==> src/rtl/pipelined_alu_core.sv <==
`default_nettype none
// ============================================================================
//  Module   : pipelined_alu_core
//  Purpose  : Four-stage pipelined ALU with an internal register file.
//             S1 latches the decoded instruction, S2 resolves operands
//             (forwarding from S3/S4 or the register file), S3 executes,
//             S4 is the output register. The register file is written on
//             the same edge that loads S4. Any result held without
//             result_ready freezes the whole pipe.
//  Ports    : clk          - clock, rising edge
//             reset        - asynchronous, active-low reset
//             instr_valid  - instruction offered
//             instr_ready  - instruction accepted on valid & ready
//             instr        - {opcode[2:0], rd, rs1, rs2}
//             instr_imm    - immediate for LOADI
//             result       - value written to rd
//             result_rd    - destination register of result
//             result_carry - ADD carry / SUB borrow, else 0
//             result_zero  - result == 0
//             result_valid - result fields valid
//             result_ready - consumer accepts result
//  Revision : 1.0 - initial release
// ============================================================================
module pipelined_alu_core #(
    parameter int  DATA_W    = 8,
    parameter int  REG_DEPTH = 8,
    localparam int RA        = $clog2(REG_DEPTH),
    localparam int IW        = 3 + 3 * RA
) (
    input  logic              clk,
    input  logic              reset,
    input  logic              instr_valid,
    output logic              instr_ready,
    input  logic [IW-1:0]     instr,
    input  logic [DATA_W-1:0] instr_imm,
    output logic [DATA_W-1:0] result,
    output logic [RA-1:0]     result_rd,
    output logic              result_carry,
    output logic              result_zero,
    output logic              result_valid,
    input  logic              result_ready
);

    localparam logic [2:0] OP_ADD   = 3'b000;
    localparam logic [2:0] OP_SUB   = 3'b001;
    localparam logic [2:0] OP_AND   = 3'b010;
    localparam logic [2:0] OP_OR    = 3'b011;
    localparam logic [2:0] OP_LOADI = 3'b100;
    localparam logic [2:0] OP_XOR   = 3'b101;
    localparam logic [2:0] OP_MOV   = 3'b110;
    localparam logic [2:0] OP_NOP   = 3'b111;

    // Instruction field extraction
    logic [2:0]    in_op;
    logic [RA-1:0] in_rd;
    logic [RA-1:0] in_rs1;
    logic [RA-1:0] in_rs2;

    assign in_op  = instr[IW-1 -: 3];
    assign in_rd  = instr[3*RA-1 -: RA];
    assign in_rs1 = instr[2*RA-1 -: RA];
    assign in_rs2 = instr[RA-1:0];

    // Pipeline state
    logic              ready_q;

    logic              s1_valid_q;
    logic [2:0]        s1_op_q;
    logic [RA-1:0]     s1_rd_q;
    logic [RA-1:0]     s1_rs1_q;
    logic [RA-1:0]     s1_rs2_q;
    logic [DATA_W-1:0] s1_imm_q;

    logic              s2_valid_q;
    logic [2:0]        s2_op_q;
    logic [RA-1:0]     s2_rd_q;
    logic [RA-1:0]     s2_rs1_q;
    logic [RA-1:0]     s2_rs2_q;
    logic [DATA_W-1:0] s2_imm_q;

    logic              s3_valid_q;
    logic [2:0]        s3_op_q;
    logic [RA-1:0]     s3_rd_q;
    logic [DATA_W-1:0] s3_a_q;
    logic [DATA_W-1:0] s3_b_q;
    logic [DATA_W-1:0] s3_imm_q;

    logic              s4_valid_q;
    logic [DATA_W-1:0] s4_result_q;
    logic [RA-1:0]     s4_rd_q;
    logic              s4_carry_q;
    logic              s4_zero_q;

    logic [DATA_W-1:0] rf_q [REG_DEPTH];

    // Handshake: a held, unconsumed result freezes every stage.
    logic stall;
    logic advance;
    logic accept;

    assign stall       = s4_valid_q && !result_ready;
    assign advance     = !stall;
    assign instr_ready = ready_q && !stall;
    assign accept      = instr_valid && instr_ready;

    // S3 execute
    logic [DATA_W-1:0] alu_res;
    logic              alu_carry;
    logic [DATA_W:0]   add_full;

    assign add_full = {1'b0, s3_a_q} + {1'b0, s3_b_q};

    always_comb begin
        alu_res   = '0;
        alu_carry = 1'b0;
        unique case (s3_op_q)
            OP_ADD: begin
                alu_res   = add_full[DATA_W-1:0];
                alu_carry = add_full[DATA_W];
            end
            OP_SUB: begin
                alu_res   = s3_a_q - s3_b_q;
                alu_carry = (s3_b_q > s3_a_q);
            end
            OP_AND:   alu_res = s3_a_q & s3_b_q;
            OP_OR:    alu_res = s3_a_q | s3_b_q;
            OP_LOADI: alu_res = s3_imm_q;
            OP_XOR:   alu_res = s3_a_q ^ s3_b_q;
            OP_MOV:   alu_res = s3_a_q;
            OP_NOP:   alu_res = '0;
        endcase
    end

    // S2 operand read. Later assignments override earlier ones, giving the
    // priority r0 > S3 ALU > S4 > register file. S4 and the register file
    // hold the same value (written on the same edge) except for r0, which
    // the final override keeps at zero.
    logic [RA-1:0]     src  [2];
    logic [DATA_W-1:0] opnd [2];

    assign src[0] = s2_rs1_q;
    assign src[1] = s2_rs2_q;

    always_comb begin
        for (int k = 0; k < 2; k++) begin
            opnd[k] = rf_q[src[k]];
            if (s4_valid_q && (s4_rd_q == src[k])) begin
                opnd[k] = s4_result_q;
            end
            if (s3_valid_q && (s3_rd_q == src[k])) begin
                opnd[k] = alu_res;
            end
            if (src[k] == '0) begin
                opnd[k] = '0;
            end
        end
    end

    // instr_ready rises on the first edge after reset release.
    always_ff @(posedge clk or negedge reset) begin
        if (!reset) begin
            ready_q <= 1'b0;
        end else begin
            ready_q <= 1'b1;
        end
    end

    always_ff @(posedge clk or negedge reset) begin
        if (!reset) begin
            s1_valid_q  <= 1'b0;
            s1_op_q     <= '0;
            s1_rd_q     <= '0;
            s1_rs1_q    <= '0;
            s1_rs2_q    <= '0;
            s1_imm_q    <= '0;
            s2_valid_q  <= 1'b0;
            s2_op_q     <= '0;
            s2_rd_q     <= '0;
            s2_rs1_q    <= '0;
            s2_rs2_q    <= '0;
            s2_imm_q    <= '0;
            s3_valid_q  <= 1'b0;
            s3_op_q     <= '0;
            s3_rd_q     <= '0;
            s3_a_q      <= '0;
            s3_b_q      <= '0;
            s3_imm_q    <= '0;
            s4_valid_q  <= 1'b0;
            s4_result_q <= '0;
            s4_rd_q     <= '0;
            s4_carry_q  <= 1'b0;
            s4_zero_q   <= 1'b0;
        end else if (advance) begin
            // A NOP is accepted but enters the pipe as a bubble.
            s1_valid_q <= accept && (in_op != OP_NOP);
            if (accept) begin
                s1_op_q  <= in_op;
                s1_rd_q  <= in_rd;
                s1_rs1_q <= in_rs1;
                s1_rs2_q <= in_rs2;
                s1_imm_q <= instr_imm;
            end

            s2_valid_q <= s1_valid_q;
            s2_op_q    <= s1_op_q;
            s2_rd_q    <= s1_rd_q;
            s2_rs1_q   <= s1_rs1_q;
            s2_rs2_q   <= s1_rs2_q;
            s2_imm_q   <= s1_imm_q;

            s3_valid_q <= s2_valid_q;
            s3_op_q    <= s2_op_q;
            s3_rd_q    <= s2_rd_q;
            s3_a_q     <= opnd[0];
            s3_b_q     <= opnd[1];
            s3_imm_q   <= s2_imm_q;

            s4_valid_q  <= s3_valid_q;
            s4_result_q <= alu_res;
            s4_rd_q     <= s3_rd_q;
            s4_carry_q  <= alu_carry;
            s4_zero_q   <= (alu_res == '0);
        end
    end

    // Register file: written as S3 moves into S4; r0 is never written.
    always_ff @(posedge clk or negedge reset) begin
        if (!reset) begin
            for (int i = 0; i < REG_DEPTH; i++) begin
                rf_q[i] <= '0;
            end
        end else if (advance && s3_valid_q && (s3_rd_q != '0)) begin
            rf_q[s3_rd_q] <= alu_res;
        end
    end

    assign result       = s4_result_q;
    assign result_rd    = s4_rd_q;
    assign result_carry = s4_carry_q;
    assign result_zero  = s4_zero_q;
    assign result_valid = s4_valid_q;

endmodule
`default_nettype wire

==> config.mk <==
export PLATFORM = asap7
export DESIGN_NAME = pipelined_alu_core
export DESIGN_NICKNAME = d
export VERILOG_FILES = /design/src/rtl/pipelined_alu_core.sv
export SDC_FILE = /design/constraint.sdc
export NUM_CORES = 1
export LEC_CHECK = 0
export BUFFER_PORTS_ARGS = -buffer_cell BUFx2_ASAP7_75t_R
export CORE_ASPECT_RATIO = 0.5
export CORE_UTILIZATION = 58
export CORNER = TC
export DETAILED_ROUTE_END_ITERATION = 16
export GPL_TIMING_DRIVEN = 1
export PLACE_DENSITY = 0.89
export SLEW_MARGIN = 5
export SYNTH_ARGS = -nofsm -noshare
export SYNTH_HDL_FRONTEND = slang
export SYNTH_SLANG_ARGS = --single-unit
==> constraint.sdc <==
# times in ps, capacitances in fF
create_clock -name clk -period 490 [get_ports clk]
set_clock_uncertainty 10 [all_clocks]
set_input_delay 73.5 -clock clk [delete_from_list [all_inputs] [get_ports clk]]
set_output_delay 73.5 -clock clk [all_outputs]
set_load 1 [all_outputs]
Word level (Yosys, flattened, before mapping)

Index checks and enable logic that the tools add are counted.

Eq/ne operators: 12
Multiplexer cells: 17
Add/sub/neg operators: 2
Reduce and logical (&&, ||, !) cells: 19
Bitwise operators: 7
Order comparisons: 5

Operator list:

| kind               | count |
|---|---|
| $mux 8             | 11 |
| $bwmux 64          | 1 |
| $pmux 8 s8         | 1 |
| $bmux 8 s3         | 2 |
| $demux 8 s3        | 1 |
| $eq 3x3->1         | 4 |
| $eq 3x3->1 const B | 4 |
| $ge 4x4->1 const B | 3 |
| $not 3->4          | 3 |
| $logic_and 1x1->1  | 11 |
| $add 8x8->9        | 1 |
| $logic_not 3->1    | 3 |
| $and 8x8->8        | 1 |
| $gt 8x8->1         | 1 |
| $logic_not 8->1    | 1 |
| $or 8x8->8         | 1 |
| $sub 8x8->8        | 1 |
| $xor 8x8->8        | 1 |
| $eq 3x2->1 const B | 2 |
| $lt 4x1->1 const B | 1 |
| $eq 3x1->1 const B | 1 |
| $ne 3x3->1 const B | 1 |
| $reduce_bool 3->1  | 1 |
| $logic_not 1->1    | 2 |
| 3 further kinds    | 3 |

Flip-flop bits (word level): 152
Input port bits: 24

Longest topological paths before layout

Gate-level depths: netlist of the first run.

Depth in word-level cells: 7
Depth in mapped cells: 12

Least setup slack after synthesis of the first run

No wires, ideal clock.

Path kind: register to register
Start point: reg s3_a_q[0]
End point: reg s4_zero_q, in the netlist result_zero
Data arrival time: 376.7 ps
Cell stages (with the launch flop): 13
Slack: 75.7 ps
Clock period less this slack: 414.3 ps
Path buffers: 2
Cells stage by stage: DFFASRHQNx1 > BUFx2 > NOR2x1 > FAx1 > MAJx2 > MAJx2 > MAJx2 > MAJx2 > XNOR2x1 > AO221x1 > BUFx6f > OR3x1 > OAI22x1

Cells in the longest elaborated chain, start to end: 3
Elaborated cells between the ends (all ways): 7

RTL lines:

| what                                      | RTL line | source |
|---|---|---|
| start: declaration                        | 84       | `logic [DATA_W-1:0] s3_a_q;` |
| start signal: assignment                  | 214      | `s3_a_q <= opnd[0];` |
| $sub 8x8->8, or another cell as far along | 122      | `alu_res = s3_a_q - s3_b_q;` |
| $pmux 8 s8 (*)                            | 116      | `unique case (s3_op_q)` |
| $logic_not 8->1 (*)                       | 222      | `s4_zero_q <= (alu_res == '0);` |
| end signal: assignment                    | 222      |  |
| end: declaration                          | 92       | `logic s4_zero_q;` |

Every way passes the cells marked *; elsewhere a longest branch is shown, timed or not.
A chain may end at the register's enable or synchronous reset.

Worst setup path after layout of the first run

Ends and elaborated chain as after synthesis.

==> results of run 1 <==
==> sequential cells by signal, summed over array words and instances (netlist names), 3 cells and up <==
| signal | cells |
|---|---|
| rf_q | 56 |
| result | 8 |
| s1_imm_q | 8 |
| s2_imm_q | 8 |
| s3_a_q | 8 |
| s3_b_q | 8 |
| s3_imm_q | 8 |
| result_rd | 3 |
| s1_op_q | 3 |
| s1_rd_q | 3 |
| s1_rs1_q | 3 |
| s1_rs2_q | 3 |
| s2_op_q | 3 |
| s2_rd_q | 3 |
| s2_rs1_q | 3 |
| s2_rs2_q | 3 |
| s3_op_q | 3 |
| s3_rd_q | 3 |
==> layout make-up <==
type	count	share of cell area (%)
inverter	61	1.87
multi-input combinational	636	46.0
clock buffer	27	3.56
clock inverter	5	0.304
timing repair buffer	79	4.38
tap	76	1.54
tie	145	4.40
sequential	144	37.9
==> routing by layer <==
layer | vias up | track usage, % | part of all wire, %
M1 | 3325 | - | -
M2 | 5085 | 26.5 | 32
M3 | 814 | 22.0 | 51
M4 | 84 | 2.83 | 14
M5 | 0 | 2.74 | 2.6
M6 | 0 | 0 | 0
M7 | - | 0 | 0
==> per-stage QoR <==
step | area (µm²) | hold WS [ps] | utilization, % | setup slack (ps) | cells
finish | 144 | 14.8 | 66.5 | 49.4 | 1173
global route | 144 | 9.84 | 66.5 | 40.8 | 1173
CTS | 144 | 2.05 | 66.5 | 53.9 | 1172
detailed placement | 137 | 47.2 | 63.2 | 65.6 | 1120
global placement | 137 | 46.3 | 63.2 | 72.8 | 1120
floorplan | 136 | 42.3 | - | 75.7 | 1062
==> cells by family after synthesis <==
family | Yosys count | synth area share, %
DFF | 144 | 42.1
adders and majority gates | 18 | 1.89
and+or+nand+nor | 277 | 18.9
xor gates and xnor gates | 30 | 3.79
AOI/OAI and AO/OA | 311 | 26.6
other | 1 | 0.0337
buffers and inverters | 137 | 6.67
==> power by group through the flow <==
stage | sequential [mW] | combinational [mW] | clock [mW]
2_1_floorplan | 0.743 | 1.46 | 0
3_3_place_gp | 0.797 | 1.53 | 0
3_5_place_dp | 0.800 | 1.55 | 0
4_1_cts | 0.794 | 1.56 | 0.357
5_1_grt | 0.808 | 1.64 | 0.368
6_report | 0.797 | 1.58 | 0.356
==> path summary, 6_finish.rpt <==
path                             start          end  slack (ps)  cells after the start
setup / recovery             s3_a_q[0]  result_zero          49                     10
hold reg to reg            s1_imm_q[3]  s2_imm_q[3]          46                      1
hold / removal                instr[2]  s1_rs2_q[2]          15                      3
setup reg to reg             s3_a_q[0]  result_zero          49                     10
min in group asynchronous        reset     rf_q[18]          15                      2
max in group asynchronous        reset  s1_rs1_q[2]         322                      3
==> critical path, cell delays in order, from the launching register on <==
cell,delay [ps]
DFFASRHQNx1,89
NOR2x1,31
FAx1,34
MAJx2,37
MAJx2,32
MAJx2,30
MAJx2,33
XNOR2x1,22
AO221x1,42
OR3x1,35
OAI22x1,16
==> cells in the final DEF (no fill, tap or decap), types with 8 or more instances in the layout <==
cell         synthesis  routed
BUFx3                2      17
BUFx2               68      59
MAJx2               16      16
AND2x2              54      54
AND3x1              11      11
OR3x1               38      38
OR4x1                8       8
AO22x1               8       8
NAND2x1            118     118
AOI21x1             29      29
AO21x1              64      64
OAI21x1             16      16
BUFx10               0      21
TIEHIx1              1     145
XOR2x2              19      19
OA21x2              90      90
INVx1               59      59
OAI22x1             17      17
DFFASRHQNx1        144     144
OA211x2             63      63
NOR2x1              39      39
==> repair_timing <==
item | CTS | global route
hold buffers | 20 | 1
hold endpoints to repair | 20 | 1
gates resized for setup | 0 | 0
==> out/metrics.csv, run 1 <==
metric,value,unit
status,finished clean,
relSlewSlack,31.7,%
htreeDepth,4,
drive_gt1_share,34.5,%
wl_m4,377,µm
cts_setup_buffers,0,
cts_buffers,17,
cts-root-buf,BUFx4,
synth-seq-area-share,42.1,%
postSynthAreaPerCell,0.141,µm²
fillers,962,
tns,0,ps
power_frac_comb,57.8,%
max_cap_viol_count,0,
gp_congestion,0.604,
critPathCaptureType,flip-flop,
cp-start-kind,flip-flop,
hold_viol,0,
drc,0,
cts_sinks,144,
n_antenna_cell,0,
io_pins,39,
die-area,291,µm²
ant_nets,0,
cts_max_path_buffers,2,
synth.top_cell.area_share,42.1,%
first_pass_iters,4,
fmax,2270,MHz
cts_tree,done,
rows,38,
regArea,54.6,µm²
fp.dieH,12.6,µm
portBuffers,38,
multi_input_area,66.3,µm²
async_reset_ff_share,100,%
period_needed,441,ps
yosysMostFrequentCell,DFFASRHQNx1,
nets,1109,
worstPathRequired,537,ps
syn_area,130,µm²
setup-violations-final,0,
area_growth,11.1,%
finalPower,2.73,mW
insertion_delay,86,ps
synth_top_area_cell,DFFASRHQNx1,
start_util,59.8,%
grt_max_degree,66,
switching_share,40.1,%
overflow,0,
route.m3.wl,1.33,mm
hold_class,input pin to flip-flop,
peakVddDrop,7.20,mV
clk_pin_slew,17,ps
synth-seq-cells,144,
arrival,488,ps
fp.dieW,23.1,µm
worst_slew_pin_slew,218,ps
post_drt_wl_per_cell,2.24,µm
p_int,1.64,mW
synth_common_cells,"DFFASRHQNx1, NAND2x1, OA21x2, BUFx2, AO21x1",
timing.final.max_slew_violations,0,
grt_pass1_vias,8164,
rsz0062_at_grt,no,
yosys.cell_types.count,38,
seqPwrFrac,29.2,%
crit_type,flip-flop to flip-flop,
leakage,95.0,nW
grt_usage,11.0,%
core_area,217,µm²
ys_warn_count,1,
num_vias,9308,
yosys_most_used_dff,DFFASRHQNx1,
cp_max_fo,8,
syn_inst,918,
dp_hpwl,1.77,mm
drt-total-wl,2.62,mm
grt_pass1_wl,4.19,mm
clock_power_share,13.0,%
m2_length,849,µm
drt_iter0_drc,312,
synth.area.top_cells,"DFFASRHQNx1, NAND2x1, OA21x2",
power_density,19000,nW/µm²
viasPerCell,7.94,
timing.final.crit_share,89.9,%
p_switching,1.10,mW
Power figures use the tool's default switching activity.
==> run 2: changes to the inputs <==
--- a/config.mk
+++ b/config.mk
@@ -12,6 +12,7 @@
 export DETAILED_ROUTE_END_ITERATION = 16
 export GPL_TIMING_DRIVEN = 1
 export PLACE_DENSITY = 0.89
+export REMOVE_ABC_BUFFERS = 1
 export SLEW_MARGIN = 5
 export SYNTH_ARGS = -nofsm -noshare
 export SYNTH_HDL_FRONTEND = slang
==> out/metrics.csv, run 2 (synthesized netlist as in run 1, its figures left out) <==
metric,value,unit,change
status,finished clean,,
timing.final.max_slew_violations,0,,unchanged
layout_commonest_cell,TIEHIx1,,
rows,38,,unchanged
dpl.cell_count,1118,,-0.18%
max_cap_viol_count,0,,unchanged
timing.final.crit_share,89.4,%,-0.56 points
fp.dieW,23.1,µm,unchanged
htreeDepth,4,,unchanged
worstPathCellList,INVx2 > FAx1 > MAJx2 > MAJx2 > MAJx2 > MAJx2 > XNOR2x1 > AO221x1 > OR3x1 > OAI22x1,,
cts_setup_buffers,0,,unchanged
drive_gt1_share,34.3,%,-0.12 points
post_cts_resized,0,,unchanged
cts_sinks,144,,unchanged
worst_slew_pin_slew,268,ps,+49.5 ps
arrival,486,ps,-2 ps
cp-start-kind,flip-flop,,
viasPerCell,7.92,,-0.25%
grt_pass1_wl,4.21,mm,+0.55%
rsz0062_at_grt,no,,
start_util,59.8,%,unchanged
clk_pin_slew,16,ps,about the same
critPathCaptureType,flip-flop,,
die-area,291,µm²,unchanged
crit_path_max_incr_delay,87,ps,-2 ps
gp_congestion,0.589,,-2.5%
power_density,18700,nW/µm²,-1.4%
grt_pass1_vias,8358,,+2.4%
cp_max_fo,9,,+1
regMostFlops,rf_q,,
relSlewSlack,16.3,%,-15 points
hold_class,input pin to async pin,,
fillers,985,,+2.4%
tns,0,ps,unchanged
post_drt_wl_per_cell,2.20,µm,-1.5%
period_needed,438,ps,-2.74 ps
insertion_delay,89,ps,+3 ps
area_growth,10.4,%,
drc,0,,unchanged
hold_viol,0,,unchanged
crit_type,flip-flop to flip-flop,,
fp.dieH,12.6,µm,unchanged
ctsHoldBuffers,21,,+5.0%
overflow,0,,unchanged
layout.cells.non_filler,1171,,-0.17%
cts_tree,done,,
worstPathRequired,538,ps,about the same
setup-violations-final,0,,unchanged
ant_nets,0,,unchanged
core_area,217,µm²,unchanged
nets,1107,,-0.18%
cts_buffers,17,,unchanged
grt_usage,11.0,%,-0.037 points
n_antenna_cell,0,,unchanged
final_cell_mix,"TIEHIx1, DFFASRHQNx1, NAND2x1, OA21x2, AO21x1",,
portBuffers,38,,unchanged
largest_register_ffs,56,,unchanged
num_vias,9269,,-0.42%
cts_max_path_buffers,2,,unchanged
fmax,2280,MHz,+0.62%
dp_hpwl,1.74,mm,-2.0%
drt-total-wl,2.58,mm,-1.7%
drt_iter0_drc,206,,-34%
cts-root-buf,BUFx4,,
first_pass_iters,4,,unchanged
io_pins,39,,unchanged
cp_slowest_cell,DFFASRHQNx1,,
grt_max_degree,105,,+59%
leakage,93.4,nW,-1.7%
path_common_cell,MAJx2,,
peakVddDrop,7.80,mV,+8.3%
==> run 2: worst paths after layout <==
check | startpoint | endpoint | slack [ps] | cells past startpoint
worst min register to register | s2_imm_q[2] | s3_imm_q[2] | 42 | 1
worst min-delay path | reset | rf_q[3] | 7 | 2
worst max register to register | s3_b_q[1] | result_zero | 52 | 10
max in group asynchronous | reset | s1_imm_q[6] | 304 | 3
min in group clk | instr[4] | s1_rs1_q[1] | 12 | 3
worst max-delay path | s3_b_q[1] | result_zero | 52 | 10
==> run 2: final cells by class <==
type                    count  area (µm²)  area share [%]
clock buffers              21        3.76            2.63
clock inverters            11        1.02           0.713
inverters                  61        2.70            1.89
multi-input cells         636        66.3            46.4
flip-flops and latches    144        54.6            38.1
well taps                  76        2.22            1.55
tie cells                 145        6.34            4.43
repair buffers             77        6.14            4.29
==> run 2: power by group <==
group          total, mW  switching [mW]  internal, mW
Combinational       1.57           0.745         0.826
Sequential         0.794           0.202         0.593
Clock              0.314           0.147         0.167
Total               2.68            1.09          1.59
==> run 2: per-stage QoR <==
stage	util [%]	instance area, µm²	worst slack, ps	power (mW)	hold WS, ps
2_1_floorplan	-	130	-11.1	2.11	42.3
3_3_place_gp	63.1	137	74.0	2.32	46.6
3_5_place_dp	63.1	137	64.8	2.34	46.9
4_1_cts	66.1	143	54.6	2.66	10.1
5_1_grt	66.1	143	41.1	2.76	4.15
6_report	66.1	143	52.1	2.68	7.31
==> run 2: routing by layer <==
metal | up-vias | part of all wire, % | track usage [%] | wire (µm)
M6 | 2 | 0 | 0 | 0
M4 | 80 | 14 | 3.20 | 357
M5 | 2 | 2.2 | 2.32 | 57
M2 | 5133 | 34 | 26.3 | 867
M3 | 734 | 50 | 22.1 | 1290
M7 | - | 0.12 | 0.117 | 3
M1 | 3318 | - | - | -
==> run 2: critical path: cells and delay by family (launching register included) <==
family	cells	cell delay [ps]
adder cells (fa/ha/maj)	5	168
flip-flops	1	87
AND/OR/NAND/NOR	1	34
AO/OA/AOI/OAI	2	56
buffers and inverters	1	31
XOR/XNOR	1	22
==> run 3: changes to the inputs <==
--- a/config.mk
+++ b/config.mk
@@ -6,13 +6,16 @@
 export NUM_CORES = 1
 export LEC_CHECK = 0
 export BUFFER_PORTS_ARGS = -buffer_cell BUFx2_ASAP7_75t_R
+export CELL_PAD_IN_SITES_DETAIL_PLACEMENT = 1
+export CELL_PAD_IN_SITES_GLOBAL_PLACEMENT = 1
 export CORE_ASPECT_RATIO = 0.5
-export CORE_UTILIZATION = 58
+export CORE_UTILIZATION = 51
 export CORNER = TC
 export DETAILED_ROUTE_END_ITERATION = 16
 export GPL_TIMING_DRIVEN = 1
-export PLACE_DENSITY = 0.89
+export PLACE_DENSITY = 0.93
 export REMOVE_ABC_BUFFERS = 1
+export SETUP_SLACK_MARGIN = 15.0
 export SLEW_MARGIN = 5
 export SYNTH_ARGS = -nofsm -noshare
 export SYNTH_HDL_FRONTEND = slang
==> out/metrics.csv, run 3 (synthesized netlist as in run 1, its figures left out) <==
metric,value,unit,change
status,finished with violations,,
violations,hold timing,,
start_util,52.0,%,-7.8 points
crit_buf_inv,1,,unchanged
regMostFlops,rf_q,,
critPathCaptureType,flip-flop,,
nets,1096,,-0.99%
period_needed,449,ps,+10.7 ps
drive_gt1_share,33.7,%,-0.67 points
hold_viol,1,,+1
cts_sinks,144,,unchanged
leakage,97.0,nW,+3.8%
cts-root-buf,BUFx8,,
final_util,58.3,%,-7.8 points
drc,0,,unchanged
rsz0062_at_grt,no,,
max_cap_viol_count,0,,unchanged
peakVddDrop,6.69,mV,-14%
drt-total-wl,2.95,mm,+14%
relSlewSlack,6.52,%,-9.7 points
grt_max_degree,100,,-4.8%
die-area,326,µm²,+12%
final_cell_mix,"TIEHIx1, DFFASRHQNx1, NAND2x1, OA21x2, AO21x1",,
timing.hold.ws,-0.485,ps,-7.80 ps
ant_nets,0,,unchanged
first_pass_iters,3,,-1
dpl.cell_count,1127,,+0.81%
timing.final.max_slew_violations,0,,unchanged
fp.dieH,13.3,µm,+5.6%
clk_pin_slew,13,ps,-3 ps
layout.cells.non_filler,1166,,-0.43%
worstPathCellList,INVx2 > FAx1 > MAJx2 > MAJx2 > MAJx2 > MAJx2 > XNOR2x1 > AO221x1 > OR3x1 > OAI22x1,,
power_density,19600,nW/µm²,+4.7%
worst_slack,41.4,ps,-10.7 ps
crit_type,flip-flop to flip-flop,,
arrival,488,ps,about the same
insertion_delay,82,ps,-8 ps
cp-start-kind,flip-flop,,
setup-violations-final,0,,unchanged
core_area,249,µm²,+15%
post_cts_resized,0,,unchanged
cp_max_fo,9,,unchanged
crit_path_max_incr_delay,88,ps,about the same
place_ws,61.9,ps,-2.96 ps
ctsHoldBuffers,7,,-67%
fmax,2230,MHz,-2.4%
grt_usage,11.2,%,+0.21 points
cts_max_path_buffers,2,,unchanged
finalPower,2.85,mW,+6.2%
cts_setup_buffers,0,,unchanged
cts_tree,done,,
gp_congestion,0.614,,+4.4%
grt_pass1_vias,8752,,+4.7%
portBuffers,38,,unchanged
largest_register_ffs,56,,unchanged
drt_iter0_drc,228,,+11%
worstPathRequired,529,ps,-9 ps
worst_slew_pin_slew,299,ps,+31.1 ps
hold_class,input pin to async pin,,
overflow,0,,unchanged
cp_slowest_cell,DFFASRHQNx1,,
num_vias,9382,,+1.2%
cts_buffers,17,,unchanged
dp_hpwl,1.98,mm,+14%
post_drt_wl_per_cell,2.53,µm,+15%
cp_top_family,adder cells,,
timing.final.crit_share,91.5,%,+2.2 points
area_growth,12.1,%,
path_common_cell,MAJx2,,
fp.dieW,24.5,µm,+6.1%
viasPerCell,8.05,,+1.7%
layout_commonest_cell,TIEHIx1,,
io_pins,39,,unchanged
rows,41,,+7.9%
htreeDepth,4,,unchanged
n_antenna_cell,0,,unchanged
grt_pass1_wl,4.71,mm,+12%
[run 3: cell types whose count changed in the layout (fill, tap and decap cells not counted)]
cell | previous run | this run
BUFx10 | 17 | 3
BUFx2 | 61 | 44
BUFx3 | 15 | 18
BUFx4 | 2 | 1
CKINVDCx6p67 | 0 | 1
BUFx8 | 1 | 2
BUFx16f | 0 | 16
INVx3 | 3 | 2
CKINVDCx5p33 | 0 | 1
[run 3: layout make-up]
class                      instances  area [µm²]
tie                              145        6.34
fill                            1681         104
tap                               82        2.39
sequential                       144        54.6
clock inverter                    12        1.62
multi-input combinational        636        66.3
inverter                          61        2.70
clock buffer                      20        5.89
timing repair buffer              66        5.38
[run 3: report_power, final]
group,switching [mW],internal [mW],leakage [nW],total (mW)
registers,0.212,0.594,26.0,0.805
clock network,0.176,0.268,10.7,0.445
logic,0.770,0.825,60.2,1.59
total,1.16,1.69,97.0,2.85
[run 3: per-layer routing]
metal	vias to the layer above	global-route usage (%)	routed length [µm]
M4	81	2.46	319
M3	684	24.2	1540
M2	5319	25.3	1030
M5	0	2.64	66
M1	3298	-	-
M6	0	0	0
M7	-	0	0
[run 3: worst register-to-register path, stage by stage, from the launching register on]
cell and delay [ps]:
DFFASRHQNx1 88, INVx2 33, FAx1 38, MAJx2 37
MAJx2 31, MAJx2 31, MAJx2 34, XNOR2x1 22
AO221x1 42, OR3x1 37, OAI22x1 16
[run 3: path summary, 6_finish.rpt]
check	to	slack [ps]	start	cells after the start
min in group clk	s1_rs1_q[2]	3	instr[5]	2
setup / recovery	result_zero	41	s3_b_q[1]	10
hold reg to reg	s3_imm_q[2]	42	s2_imm_q[2]	1
setup reg to reg	result_zero	41	s3_b_q[1]	10
hold / removal	rf_q[21]	-0.5	reset	1
max in group asynchronous	s1_imm_q[4]	304	reset	2
[run 3: metrics by stage]
step	instance area, µm²	TNS, ps
after floorplan	130	-36.1
after global placement	137	0
after detailed placement	137	0
after CTS	145	0
after global routing	145	0
final	145	0
